[config.mk]
export PLATFORM = ihp-sg13g2
export DESIGN_NAME = feature_linebuffer
export DESIGN_NICKNAME = d
export VERILOG_FILES = /design/src/rtl/feature_linebuffer.sv
export SDC_FILE = /design/constraint.sdc
export NUM_CORES = 1
export LEC_CHECK = 0
export BUFFER_PORTS_ARGS = -buffer_cell sg13g2_buf_1
export CORE_UTILIZATION = 30
export CTS_BUF_LIST = sg13g2_buf_4 sg13g2_buf_8 sg13g2_buf_16
export DETAILED_ROUTE_END_ITERATION = 10
export GPL_TIMING_DRIVEN = 0
export PLACE_DENSITY = 0.47
export SYNTH_ARGS = -nofsm -noshare
export SYNTH_HDL_FRONTEND = slang
export SYNTH_SLANG_ARGS = --single-unit
[constraint.sdc]
create_clock -name clk -period 3.06 [get_ports clk]
set_input_delay 0.765 -clock clk [delete_from_list [all_inputs] [get_ports clk]]
set_output_delay 0.765 -clock clk [all_outputs]
set_load 0.01 [all_outputs]
[src/rtl/feature_linebuffer.sv]
// Sliding-window line buffer for a feature stream.
// Builds a TAPS-long window (index 0 oldest) from accepted samples and
// presents it to a downstream inner-product stage every STRIDE samples once
// primed. Backpressure freezes the window until the downstream consumes it.
module feature_linebuffer #(
    parameter int WIDTH  = 32,
    parameter int TAPS   = 41,
    parameter int STRIDE = 1
) (
    input  logic             clk,
    input  logic             rst,
    input  logic             clear,
    input  logic [WIDTH-1:0] in_data,
    input  logic             in_valid,
    output logic             in_ready,
    output logic [WIDTH-1:0] xarray [0:TAPS-1],
    output logic             out_valid,
    input  logic             out_ready,
    output logic             primed
);

    localparam int CW = $clog2(TAPS + 1);
    localparam logic [CW-1:0] FILL_FULL   = CW'(TAPS);
    localparam logic [CW-1:0] FILL_LAST   = CW'(TAPS - 1);
    localparam logic [CW-1:0] STRIDE_LAST = CW'(STRIDE - 1);

    logic [WIDTH-1:0] win_reg [0:TAPS-1];
    logic [CW-1:0]    fill_cnt_reg;
    logic [CW-1:0]    stride_cnt_reg;
    logic             out_valid_reg;
    logic             primed_reg;
    logic             accept;
    logic             emit;

    // A presented but unconsumed window blocks further input.
    assign in_ready = !out_valid_reg || out_ready;
    assign accept   = in_valid && in_ready;

    // The priming accept emits the first window; afterwards every STRIDE-th accept emits.
    assign emit = accept &&
                  ((fill_cnt_reg == FILL_LAST) ||
                   (primed_reg && (stride_cnt_reg == STRIDE_LAST)));

    assign out_valid = out_valid_reg;
    assign primed    = primed_reg;

    // Window shift register: each tap takes its younger neighbour, the newest tap takes in_data.
    generate
        for (genvar gi = 0; gi < TAPS; gi++) begin : g_tap
            if (gi == TAPS - 1) begin : g_newest
                // Newest tap loads the incoming sample.
                always_ff @(posedge clk) begin
                    if (rst || clear) begin
                        win_reg[gi] <= '0;
                    end else if (accept) begin
                        win_reg[gi] <= in_data;
                    end
                end
            end else begin : g_older
                // Older taps shift toward index 0.
                always_ff @(posedge clk) begin
                    if (rst || clear) begin
                        win_reg[gi] <= '0;
                    end else if (accept) begin
                        win_reg[gi] <= win_reg[gi+1];
                    end
                end
            end
            assign xarray[gi] = win_reg[gi];
        end
    endgenerate

    // Fill counter saturating at TAPS; primed mirrors the saturated state as a register.
    always_ff @(posedge clk) begin
        if (rst || clear) begin
            fill_cnt_reg <= '0;
            primed_reg   <= 1'b0;
        end else if (accept && (fill_cnt_reg != FILL_FULL)) begin
            fill_cnt_reg <= fill_cnt_reg + 1'b1;
            primed_reg   <= (fill_cnt_reg == FILL_LAST);
        end
    end

    // Stride counter: restarts on every emitted window, advances on other primed accepts.
    always_ff @(posedge clk) begin
        if (rst || clear) begin
            stride_cnt_reg <= '0;
        end else if (emit) begin
            stride_cnt_reg <= '0;
        end else if (accept && primed_reg) begin
            stride_cnt_reg <= stride_cnt_reg + 1'b1;
        end
    end

    // Output handshake: emit sets valid (even while consuming), a consume without emit clears it.
    always_ff @(posedge clk) begin
        if (rst || clear) begin
            out_valid_reg <= 1'b0;
        end else if (emit) begin
            out_valid_reg <= 1'b1;
        end else if (out_ready) begin
            out_valid_reg <= 1'b0;
        end
    end

endmodule

## Word-level counts from Yosys, hierarchy flattened

Memory sizes are Yosys's and may differ from the RTL's.
Index checks and enable logic that the tools add are counted.

| operators by class | value |
|---|---|
| muxes and demuxes | 48 |
| bitwise gates (word level) | 41 |
| reduce and logical (&&, ||, !) cells | 12 |
| add/subtract/negate cells | 2 |
| equality and inequality tests | 2 |

Operator list:

| cell | number |
|---|---|
| $mux W32 | 41 |
| $or A1 B1 Y1 | 41 |
| $add A6 B1 Y6 const B | 2 |
| $mux W1 | 7 |
| $eq A6 B6 Y1 const B | 1 |
| $logic_not A6 Y1 | 1 |
| $ne A6 B6 Y1 const B | 1 |
| $logic_and A1 B1 Y1 | 5 |
| $logic_or A1 B1 Y1 | 3 |
| $reduce_bool A2 Y1 | 1 |
| $reduce_or A2 Y1 | 1 |
| $logic_not A1 Y1 | 1 |

| storage, ports and cells | value |
|---|---|
| register bits | 14 |
| word-level logic and storage cells | 110 |
| memory bits (writable) | 1312 |
| memories | 1 |
| output and inout bits | 1315 |

Memory list:

| name | words | bits a word | rd ports | clocked after Yosys merged registers in | write ports | RTL line | text |
|---|---|---|---|---|---|---|---|
| win_reg | 41 | 32 | 41 | 0 | 41 | 27 | `logic [WIDTH-1:0] win_reg [0:TAPS-1];` |

## Depth between registers and ports, before layout

Gate-level depths: netlist (run 1).

| depth | value |
|---|---|
| depth in word-level cells | 7 |
| mapped depth | 9 |
| mapped depth without buffers | 4 |

## Worst setup path before layout (run 1)

Ideal clock, no wire load.

| timing path | value |
|---|---|
| path type | in2out |
| start | in out_ready |
| end | out in_ready |
| required time | 2295 ps |
| slack | 1239 ps |
| data arrival time | 1056 ps |
| path buffers | 2 |
| cell stages on the path | 3 |
| cells stage by stage | nand2b_1 buf_8 buf_2 |

| on the way | value |
|---|---|
| word-level cells in the longest chain between the ends | 1 |

Ends and longest elaborated chain:

| element | RTL line | text |
|---|---|---|
| from (decl) | 18 | `input logic out_ready,` |
| $logic_or A1 B1 Y1 | 36 | `assign in_ready = !out_valid_reg \|\| out_ready;` |
| to (decl) | 15 | `output logic in_ready,` |

No other way between the ends.

==> run_results.csv, run 1 <==
group,metric,value,unit
cts,cts_buffers,215,
min_path,hold_class,"flop to flop",
floorplan,num_io_pins,1352,
drt,wl_per_cell,42.9,um
floorplan,start_util,0.302,
cts,htreeDepth,5,
synth,ys.warnings.count,2,
setup_path,path_class,"primary input to flop",
outcome,outcome,"finished, violations left",
sta,fin_crit_sh,0.849,
floorplan,row_count,149,
sta,final-setup-viol-count,0,
global_routing,grt_pass1_vias,41500,
placed_design,dp_hpwl,274000,um
drt,totalWireLength,322000,um
cts,cts_tree,"built",
placed_design,placed_cells,7289,
setup_path,cp_data_arrival_time,2.91,ns
global_routing,grt_use_total,0.111,
synth,muxShareOfSynthArea,0.000189,
synth,yosys.area_share.simple,0.00437,
synth,syn_avg_cell_area,22.2,um^2
drt,via_per_inst,5.48,
synth,synth_ff_type,"dfrbpq_1",
sta,fmax,385,MHz
placed_design,port_buffers,1350,
layout,fillerInstances,19600,
layout,drive_gt1_frac,0.0718,
floorplan,core,0.318,mm^2
cts,hold_buffers,0,
synth,ys_ff_latch,1326,
synth,yosysTopAreaCellShare,0.677,
floorplan,die_y,601,um
flow_run,maxCapViolCount,0,
synth,synth_compound_area_frac,0.149,
global_routing,antenna_found_initial,3,
layout,finalNetCount,7543,
setup_path,cp_max_fo,8,
cts,cts_sinks,1326,
floorplan,dieArea,0.361,mm^2
synth,synthXorXnorAreaFrac,0.00136,
synth,yosys-top-cells-count,"dfrbpq_1 (1326), inv_1 (1316), a22oi_1 (1313), buf_16 (130), buf_4 (107)",
synth,synth_area,0.0960,mm^2
setup_path,critPathCaptureType,"flop",
synth,synth.yosys.seq_area_share,0.677,
setup_path,required,3.37,ns
floorplan,tap_cells,0,
power_and_ir_drop,ir_drop,14500,uV
synth,syn_inst,4321,
synth,synth_most_common_cell,"dfrbpq_1",
sta,slew_violations,0,
synth,ys_top_cells_by_area,"dfrbpq_1 (68%), a22oi_1 (15%), inv_1 (7.5%), buf_16 (6.1%), buf_4 (1.6%)",
floorplan,die_w,601,um
drt,drc,0,
synth,synth_comb_area_leader,"buffers and inverters",
sta,tightest_slew,0.717,ns
drt,detail-route-antenna-nets,0,
sta,layout_min_cycle_time,2.60,ns
layout,layout.cells.non_filler,7514,
sta,fin_worst_skew,0.0215,ns
sta,drv_fanout,1,
drt,drt_pass1_iterations,5,
synth,synth_area_leader_cell,"dfrbpq_1",
layout,syn_to_final_growth,32.9,%
cts,worstSkewPairLatency,0.45,ns
power_and_ir_drop,power,0.0406,W
layout,largest_reg_flops,1312,
global_routing,grt_max_degree,17,
power_and_ir_drop,p_per_area,318,mW/mm^2
synth,synth.distinct_cells,32,
cts,clock_path_buffers,4,
setup_path,start_kind,"primary input",
sta,rsz0062_at_grt,"no",
cts,path_clk_slew,0.02,ns
global_routing,overflow,0,
global_routing,grt_pass1_wl,426000,um
drt,dr_total_vias,41200,
sta,hold_viol,0,
cts,cts_setup_buffers,0,
placed_design,gp_congestion,0.628,
outcome,violations,"fanout limit",
cts,clockRootBuffer,"buf_16",
power_and_ir_drop,p_leak,12700,nW
drt,drtIter0Drc,2487,
sta,max_slew_margin,0.714,
==> repair_timing <==
| action | in CTS | in global routing |
|---|---|---|
| gates cloned | 0 | 0 |
| setup endpoints to repair | 391 | 132 |
| gates resized for setup | 2 | 10 |
==> power by group <==
part,total (W),internal [W],switching (W)
clock network,0.0161,0.0105,0.00553
logic,0.00102,0.000415,0.000608
registers,0.0235,0.0235,0.0000113
total,0.0406,0.0344,0.00615
==> path summary, 6_finish.rpt <==
check | from | end | slack (ns) | cells after the start
setup / recovery | rst | win_reg[0][77] | 0.46 | 13
hold / removal | win_reg[0][166] | win_reg[0][134] | 0.30 | 2
setup reg to reg | out_valid | win_reg[0][77] | 0.67 | 12
hold reg to reg | win_reg[0][166] | win_reg[0][134] | 0.30 | 2
==> cells by family after synthesis <==
family,Yosys count
DFF,1326
AOI/OAI and AO/OA,1321
buffers and inverters,1622
and+or+nand+nor,41
other,1
xor gates and xnor gates,9
muxes,1
==> cells in the final DEF, fill, tap and decap left out, drive strengths merged, types with 2 or more instances in the layout <==
cell and count:
a22oi 1313, and2 10, and3 3, o21ai 3, a221oi 2, nor2 9
antennanp 2, inv 1318, tiehi 1326, nor4 2, a21oi 2, xnor2 6
nand4 6, nand3 3, buf 2170, dfrbpq 1326, nand2b 2, xor2 3
==> critical path: stages <==
cell and delay [ns]:
buf_1 0.07, or2_1 0.13, buf_8 0.08, a21oi_2 0.08
buf_8 0.15, buf_16 0.12, buf_2 0.39, buf_16 0.19
buf_2 0.34, buf_16 0.17, buf_1 0.21, a22oi_1 0.14
inv_1 0.04
==> metrics by stage <==
stage / TNS (ns) / setup WS [ns] / hold WS [ns] / area (um^2) / util
6_report: 0 / 0.461 / 0.301 / 128000 / 0.401
5_1_grt: 0 / 0.152 / 0.245 / 128000 / 0.401
4_1_cts: 0 / 0.0516 / 0.240 / 128000 / 0.401
3_5_place_dp: -352.89 / -0.976 / 0.303 / 118000 / 0.369
3_3_place_gp: 0 / 0.842 / 0.299 / 115000 / 0.363
2_1_floorplan: 0 / 1.24 / 0.302 / 106000 / -
==> metal layers <==
layer	wire, um	vias to the layer above	GRT usage
Metal1	-	20700	-
Metal2	159000	19700	0.255
Metal3	155000	796	0.195
Metal4	7800	3	0.000725
Metal5	11	-	0
==> area by class of cell <==
type / instances / area, um^2 / share of cell area
buffer: 306 / 8950 / 0.0701
tie: 1326 / 9620 / 0.0754
inverter: 1316 / 7160 / 0.0561
sequential: 1326 / 65000 / 0.509
timing repair buffer: 1643 / 11900 / 0.0936
multi-input combinational: 1372 / 15000 / 0.117
clock inverter: 2 / 10.9 / 0.0000853
clock buffer: 221 / 10000 / 0.0785
antenna: 2 / 10.9 / 0.0000853
No activity file was read; power rests on OpenSTA's default activity.
==> run 2, diff against run 1 <==
Settings changed: PLACE_DENSITY 0.47 to 0.49.
Clock period 3.06 ns to 2.3 ns, I/O delays scaled along.
==> run 2 against run 1 <==
The flow still finishes with violations (fanout limit). Critical path type unchanged. Combinational power rose by 33%. Total power rose by 33%. Clock skew up 0.028 ns. Clock power rose by 33%. Routed wire length shrank 0.17%.
==> run_results.csv, run 2 (synthesis gave the netlist of run 1 again) <==
group,metric,value,unit
outcome,outcome,"finished, violations left",
outcome,violations,"fanout limit",
sta,fmax,464,MHz
drt,drc,0,
layout,syn_to_final_growth,33.0,%
setup_path,cp_data_arrival_time,2.49,ns
setup_path,cp_max_fo,8,
layout,final_common_cell,"buf_1",
global_routing,antenna_found_initial,8,
cts,cts_sinks,1326,
floorplan,die_y,601,um
cts,path_clk_slew,0.02,ns
cts,clock_path_buffers,4,
flow_run,maxCapViolCount,0,
setup_path,path_class,"primary input to flop",
drt,dr_wl_metal3,149000,um
drt,wl_metal2,162000,um
setup_path,path_cells,"buf_1 -> or2_1 -> buf_8 -> a21oi_2 -> buf_8 -> buf_16 -> buf_4 -> buf_16 -> buf_2 -> buf_16 -> buf_1 -> a22oi_1 -> inv_1",
sta,hold_viol,0,
setup_path,crit_top_cell,"buf_16",
min_path,hold_class,"flop to flop",
sta,layout_min_cycle_time,2.16,ns
sta,max_slew_margin,0.708,
drt,totalWireLength,321000,um
setup_path,reg2regPathDepth,12,
sta,slew_violations,0,
setup_path,critPathMaxStageDelay,0.34,ns
global_routing,grt_pass1_wl,426000,um
drt,detail-route-antenna-nets,0,
drt,drt_pass1_iterations,5,
cts,htreeDepth,5,
drt,top_layer,"Metal5",
global_routing,overflow,0,
global_routing,grt_pass1_vias,41400,
sta,rsz0062_at_grt,"no",
setup_path,start_kind,"primary input",
placed_design,dp_hpwl,272000,um
floorplan,die_w,601,um
cts,worstSkewPairLatency,0.48,ns
min_path,hold_depth,2,
floorplan,start_util,0.302,
drt,via_per_inst,5.56,
layout,drive_gt1_frac,0.0732,
drt,dr_total_vias,41700,
placed_design,placedInstanceArea,0.118,mm^2
min_path,worst_hold_startpoint,"win_reg[0][404]",
drt,wl_per_cell,42.8,um
floorplan,tap_cells,0,
global_routing,grt_max_degree,17,
floorplan,dieArea,0.361,mm^2
power_and_ir_drop,p_per_area,423,mW/mm^2
floorplan,row_count,149,
layout,mostFrequentLayoutCells,"buf_1 (1626), dfrbpq_1 (1326), tiehi (1326)",
setup_path,required,2.64,ns
sta,final-setup-viol-count,0,
sta,fin_worst_skew,0.0494,ns
min_path,min_to,"win_reg[0][372]",
layout,largest_reg_flops,1312,
floorplan,num_io_pins,1352,
setup_path,critPathCaptureType,"flop",
drt,drtIter0Drc,2628,
power_and_ir_drop,ir_drop,12200,uV
setup_path,r2r-start,"out_valid",
global_routing,grt_use_total,0.111,
layout,final_area,0.128,mm^2
cts,hold_buffers,0,
sta,tightest_slew,0.733,ns
floorplan,core,0.318,mm^2
placed_design,port_buffers,1350,
cts,cts_buffers,215,
placed_design,gp_congestion,0.644,
drt,dr_wl_metal4,10100,um
cts,clockRootBuffer,"buf_16",
setup_path,r2r_slack,0.20,ns
placed_design,placed_cells,7289,
setup_path,crit_slowest_cell,"buf_2",
sta,setup_ws,0.143,ns
sta,fin_crit_sh,0.938,
cts,cts_tree,"built",
layout,layout.cells.non_filler,7512,
setup_path,r2r_end,"win_reg[0][67]",
power_and_ir_drop,p_leak,12700,nW
placed_design,dp_slack,-1.40,ns
sta,drv_fanout,1,
layout,finalNetCount,7543,
-- run 2: critical path, delay by kind of cell --
kind / cells / cell delay (ns)
buffers and inverters: 10 / 1.52
AOI/OAI and AO/OA: 2 / 0.22
and+or+nand+nor: 1 / 0.13
-- run 2: how the worst max path moves through the flow --
stage | from | slack [ns] | endpoint | cells past startpoint
floorplan | out_ready | 0.86 | win_reg[0][0] | 9
global placement | rst | 0.24 | win_reg[0][0] | 10
detailed placement | out_ready | -1.40 | win_reg[0][403] | 13
CTS | out_valid | 0.05 | win_reg[0][319] | 12
global route | out_valid | 0.0005 | win_reg[1][510] | 11
finish | rst | 0.14 | win_reg[0][67] | 13
-- run 2: what timing repair did --
item,CTS,global route
endpoints found under the setup margin,494,41
hold endpoints to repair,0,0
resized for setup,18,11
cloned,0,0
setup buffers,0,0
-- run 2: per-stage QoR --
stage               TNS [ns]  hold slack (ns)  total power [W]  utilization
floorplan                  0            0.302           0.0325            -
global placement           0            0.299           0.0327        0.363
detailed placement   -613.43            0.302           0.0329        0.369
CTS                        0            0.142           0.0542        0.401
global route               0            0.101           0.0552        0.401
finish                     0            0.271           0.0540        0.401
-- run 2: area by class of cell --
| class | count | area, um^2 |
|---|---|---|
| Antenna cell | 1 | 5.44 |
| Buffer | 306 | 8950 |
| Clock buffer | 221 | 10000 |
| Clock inverter | 1 | 7.26 |
| Fill cell | 19600 | 191000 |
| Inverter | 1316 | 7160 |
| Multi-Input combinational cell | 1372 | 15000 |
| Sequential cell | 1326 | 65000 |
| Tie cell | 1326 | 9620 |
| Timing Repair Buffer | 1643 | 12000 |
-- run 2: report_power, final --
| group | switching [W] | internal (W) | total (W) |
|---|---|---|---|
| clock network | 0.00739 | 0.0140 | 0.0214 |
| registers | 0.0000162 | 0.0313 | 0.0313 |
| logic | 0.000812 | 0.000548 | 0.00136 |
| total | 0.00822 | 0.0458 | 0.0540 |
-- run 2: routing by layer --
layer / track usage / vias to the layer above
Metal1: - / 20700
Metal2: 0.260 / 20000
Metal3: 0.187 / 1057
Metal4: 0.00333 / 20
Metal5: 0.000289 / -
==> run 3, diff against run 2 <==
Settings changed: CELL_PAD_IN_SITES_DETAIL_PLACEMENT set to 1, CELL_PAD_IN_SITES_GLOBAL_PLACEMENT set to 1, CORE_MARGIN set to 20, PLACE_DENSITY 0.49 to 0.58.
==> run 3 against run 2 <==
Core utilization rose by 0.29 points. Largest cell class unchanged. First-iteration DRC count fell by 14%. Routed wire length rose by 4.9%. Clock power barely moved. The run still ends with fanout limit unresolved. Critical path depth fell by 2. Fmax rose by 11%.
==> run_results.csv, run 3 (synthesis gave the netlist of run 1 again) <==
group,metric,value,unit
drt,wl_per_cell,44.9,um
cts,path_clk_slew,0.02,ns
power_and_ir_drop,p_leak,12000,nW
cts,hold_buffers,0,
layout,mostFrequentLayoutCells,"buf_1 (1617), dfrbpq_1 (1326), tiehi (1326)",
cts,cts_buffers,215,
placed_design,dp_hpwl,288000,um
layout,final_common_cell,"buf_1",
floorplan,tap_cells,0,
cts,clockRootBuffer,"buf_16",
outcome,outcome,"finished, violations left",
drt,detail-route-antenna-nets,0,
drt,drc,0,
drt,dr_wl_metal4,9220,um
sta,hold_viol,0,
global_routing,overflow,0,
sta,rsz0062_at_grt,"no",
drt,drtIter0Drc,2272,
cts,cts_tree,"built",
setup_path,path_class,"primary input to flop",
setup_path,critPathMaxStageDelay,0.37,ns
setup_path,cp_max_fo,8,
sta,fmax,512,MHz
sta,fin_worst_skew,0.0258,ns
drt,drt_pass1_iterations,5,
sta,drv_fanout,1,
power_and_ir_drop,p_int,0.0458,W
outcome,violations,"fanout limit",
layout,finalNetCount,7543,
cts,cts_resized,27,
placed_design,port_buffers,1350,
drt,wl_metal2,171000,um
sta,worst_hold_slack,0.284,ns
floorplan,num_io_pins,1352,
setup_path,critPathCaptureType,"flop",
cts,htreeDepth,5,
global_routing,grt_max_degree,17,
cts,cts_setup_buffers,0,
sta,slew_violations,0,
floorplan,start_util,0.304,
flow_run,maxCapViolCount,0,
drt,dr_wl_metal3,157000,um
setup_path,crit_slowest_cell,"buf_1",
drt,dr_total_vias,41500,
power_and_ir_drop,switching_share,0.152,
power_and_ir_drop,p_sw,0.00823,W
power_and_ir_drop,p_per_area,423,mW/mm^2
sta,fin_crit_sh,0.849,
cts,worstSkewPairLatency,0.47,ns
setup_path,cp_data_arrival_time,2.28,ns
cts,cts_sinks,1326,
sta,final-setup-viol-count,0,
global_routing,antenna_found_initial,6,
setup_path,path_cells,"buf_1 -> or2_1 -> buf_8 -> a21oi_2 -> buf_8 -> buf_8 -> buf_1 -> buf_8 -> buf_1 -> a22oi_1 -> inv_1",
layout,syn_to_final_growth,33.0,%
setup_path,start_kind,"primary input",
power_and_ir_drop,ir_drop,9550,uV
floorplan,core,0.316,mm^2
floorplan,dieArea,0.367,mm^2
setup_path,required,2.62,ns
sta,layout_min_cycle_time,1.95,ns
floorplan,die_y,606,um
power_and_ir_drop,power,0.0540,W
global_routing,grt_use_total,0.115,
global_routing,grt_pass1_vias,42800,
sta,tightest_slew,0.459,ns
min_path,hold_class,"primary input to flop",
cts,clock_path_buffers,4,
sta,max_slew_margin,0.817,
power_and_ir_drop,combPwrFrac,0.025,
power_and_ir_drop,pwr-share-seq,0.579,
power_and_ir_drop,p_clk_frac,0.396,
drt,totalWireLength,337000,um
layout,drive_gt1_frac,0.0743,
layout,largest_reg_flops,1312,
floorplan,row_count,148,
placed_design,gp_congestion,0.657,
setup_path,crit_top_cell,"buf_8",
drt,via_per_inst,5.53,
global_routing,grt_pass1_wl,449000,um
floorplan,die_w,606,um
-- run 3: worst paths after layout --
| check | from | end | slack, ns | depth (start not counted) |
|---|---|---|---|---|
| worst min register to register | win_reg[0][86] | win_reg[0][54] | 0.31 | 2 |
| worst max-delay path | rst | win_reg[1][86] | 0.35 | 11 |
| worst min-delay path | in_data[13] | win_reg[2][269] | 0.28 | 3 |
| worst max register to register | out_valid | win_reg[1][86] | 0.39 | 10 |
-- run 3: routing by layer --
metal	up-vias	share of wire	GRT usage
Metal4	10	0.027	0.00389
Metal1	20800	-	-
Metal2	19900	0.51	0.268
Metal5	-	0.00028	0
Metal3	803	0.47	0.194
-- run 3: critical path, delay by kind of cell --
kind            cells  cell delay (ns)
buf+inv             8             1.31
simple gates        1             0.13
compound gates      2             0.23
-- run 3: power groups by stage --
stage                     Combinational [W]  Clock (W)  Sequential [W]
after floorplan                    0.000949          0          0.0315
after global placement              0.00120          0          0.0315
after detailed placement            0.00137          0          0.0315
after CTS                           0.00134     0.0215          0.0313
after global routing                0.00150     0.0224          0.0313
final                               0.00137     0.0214          0.0313
-- run 3: area by class of cell --
cell class	count	area [um^2]
inverters	1316	7160
clock inverters	2	10.9
fillers	21300	189000
diodes	1	5.44
multi-input cells	1372	15000
tie cells	1326	9620
plain buffers	306	8950
clock buffers	221	10000
repair buffers	1643	12100
flip-flops and latches	1326	65000
-- run 3: per-stage QoR --
step,utilization,area (um^2),std cells,worst slack (ns),TNS (ns)
after floorplan,-,106000,5646,0.858,0
after CTS,0.404,128000,7512,0.0191,0
after global placement,0.365,115000,6996,0.184,0
final,0.404,128000,7513,0.348,0
after global routing,0.404,128000,7512,0.0120,0
after detailed placement,0.372,118000,7289,-1.60,-708.20
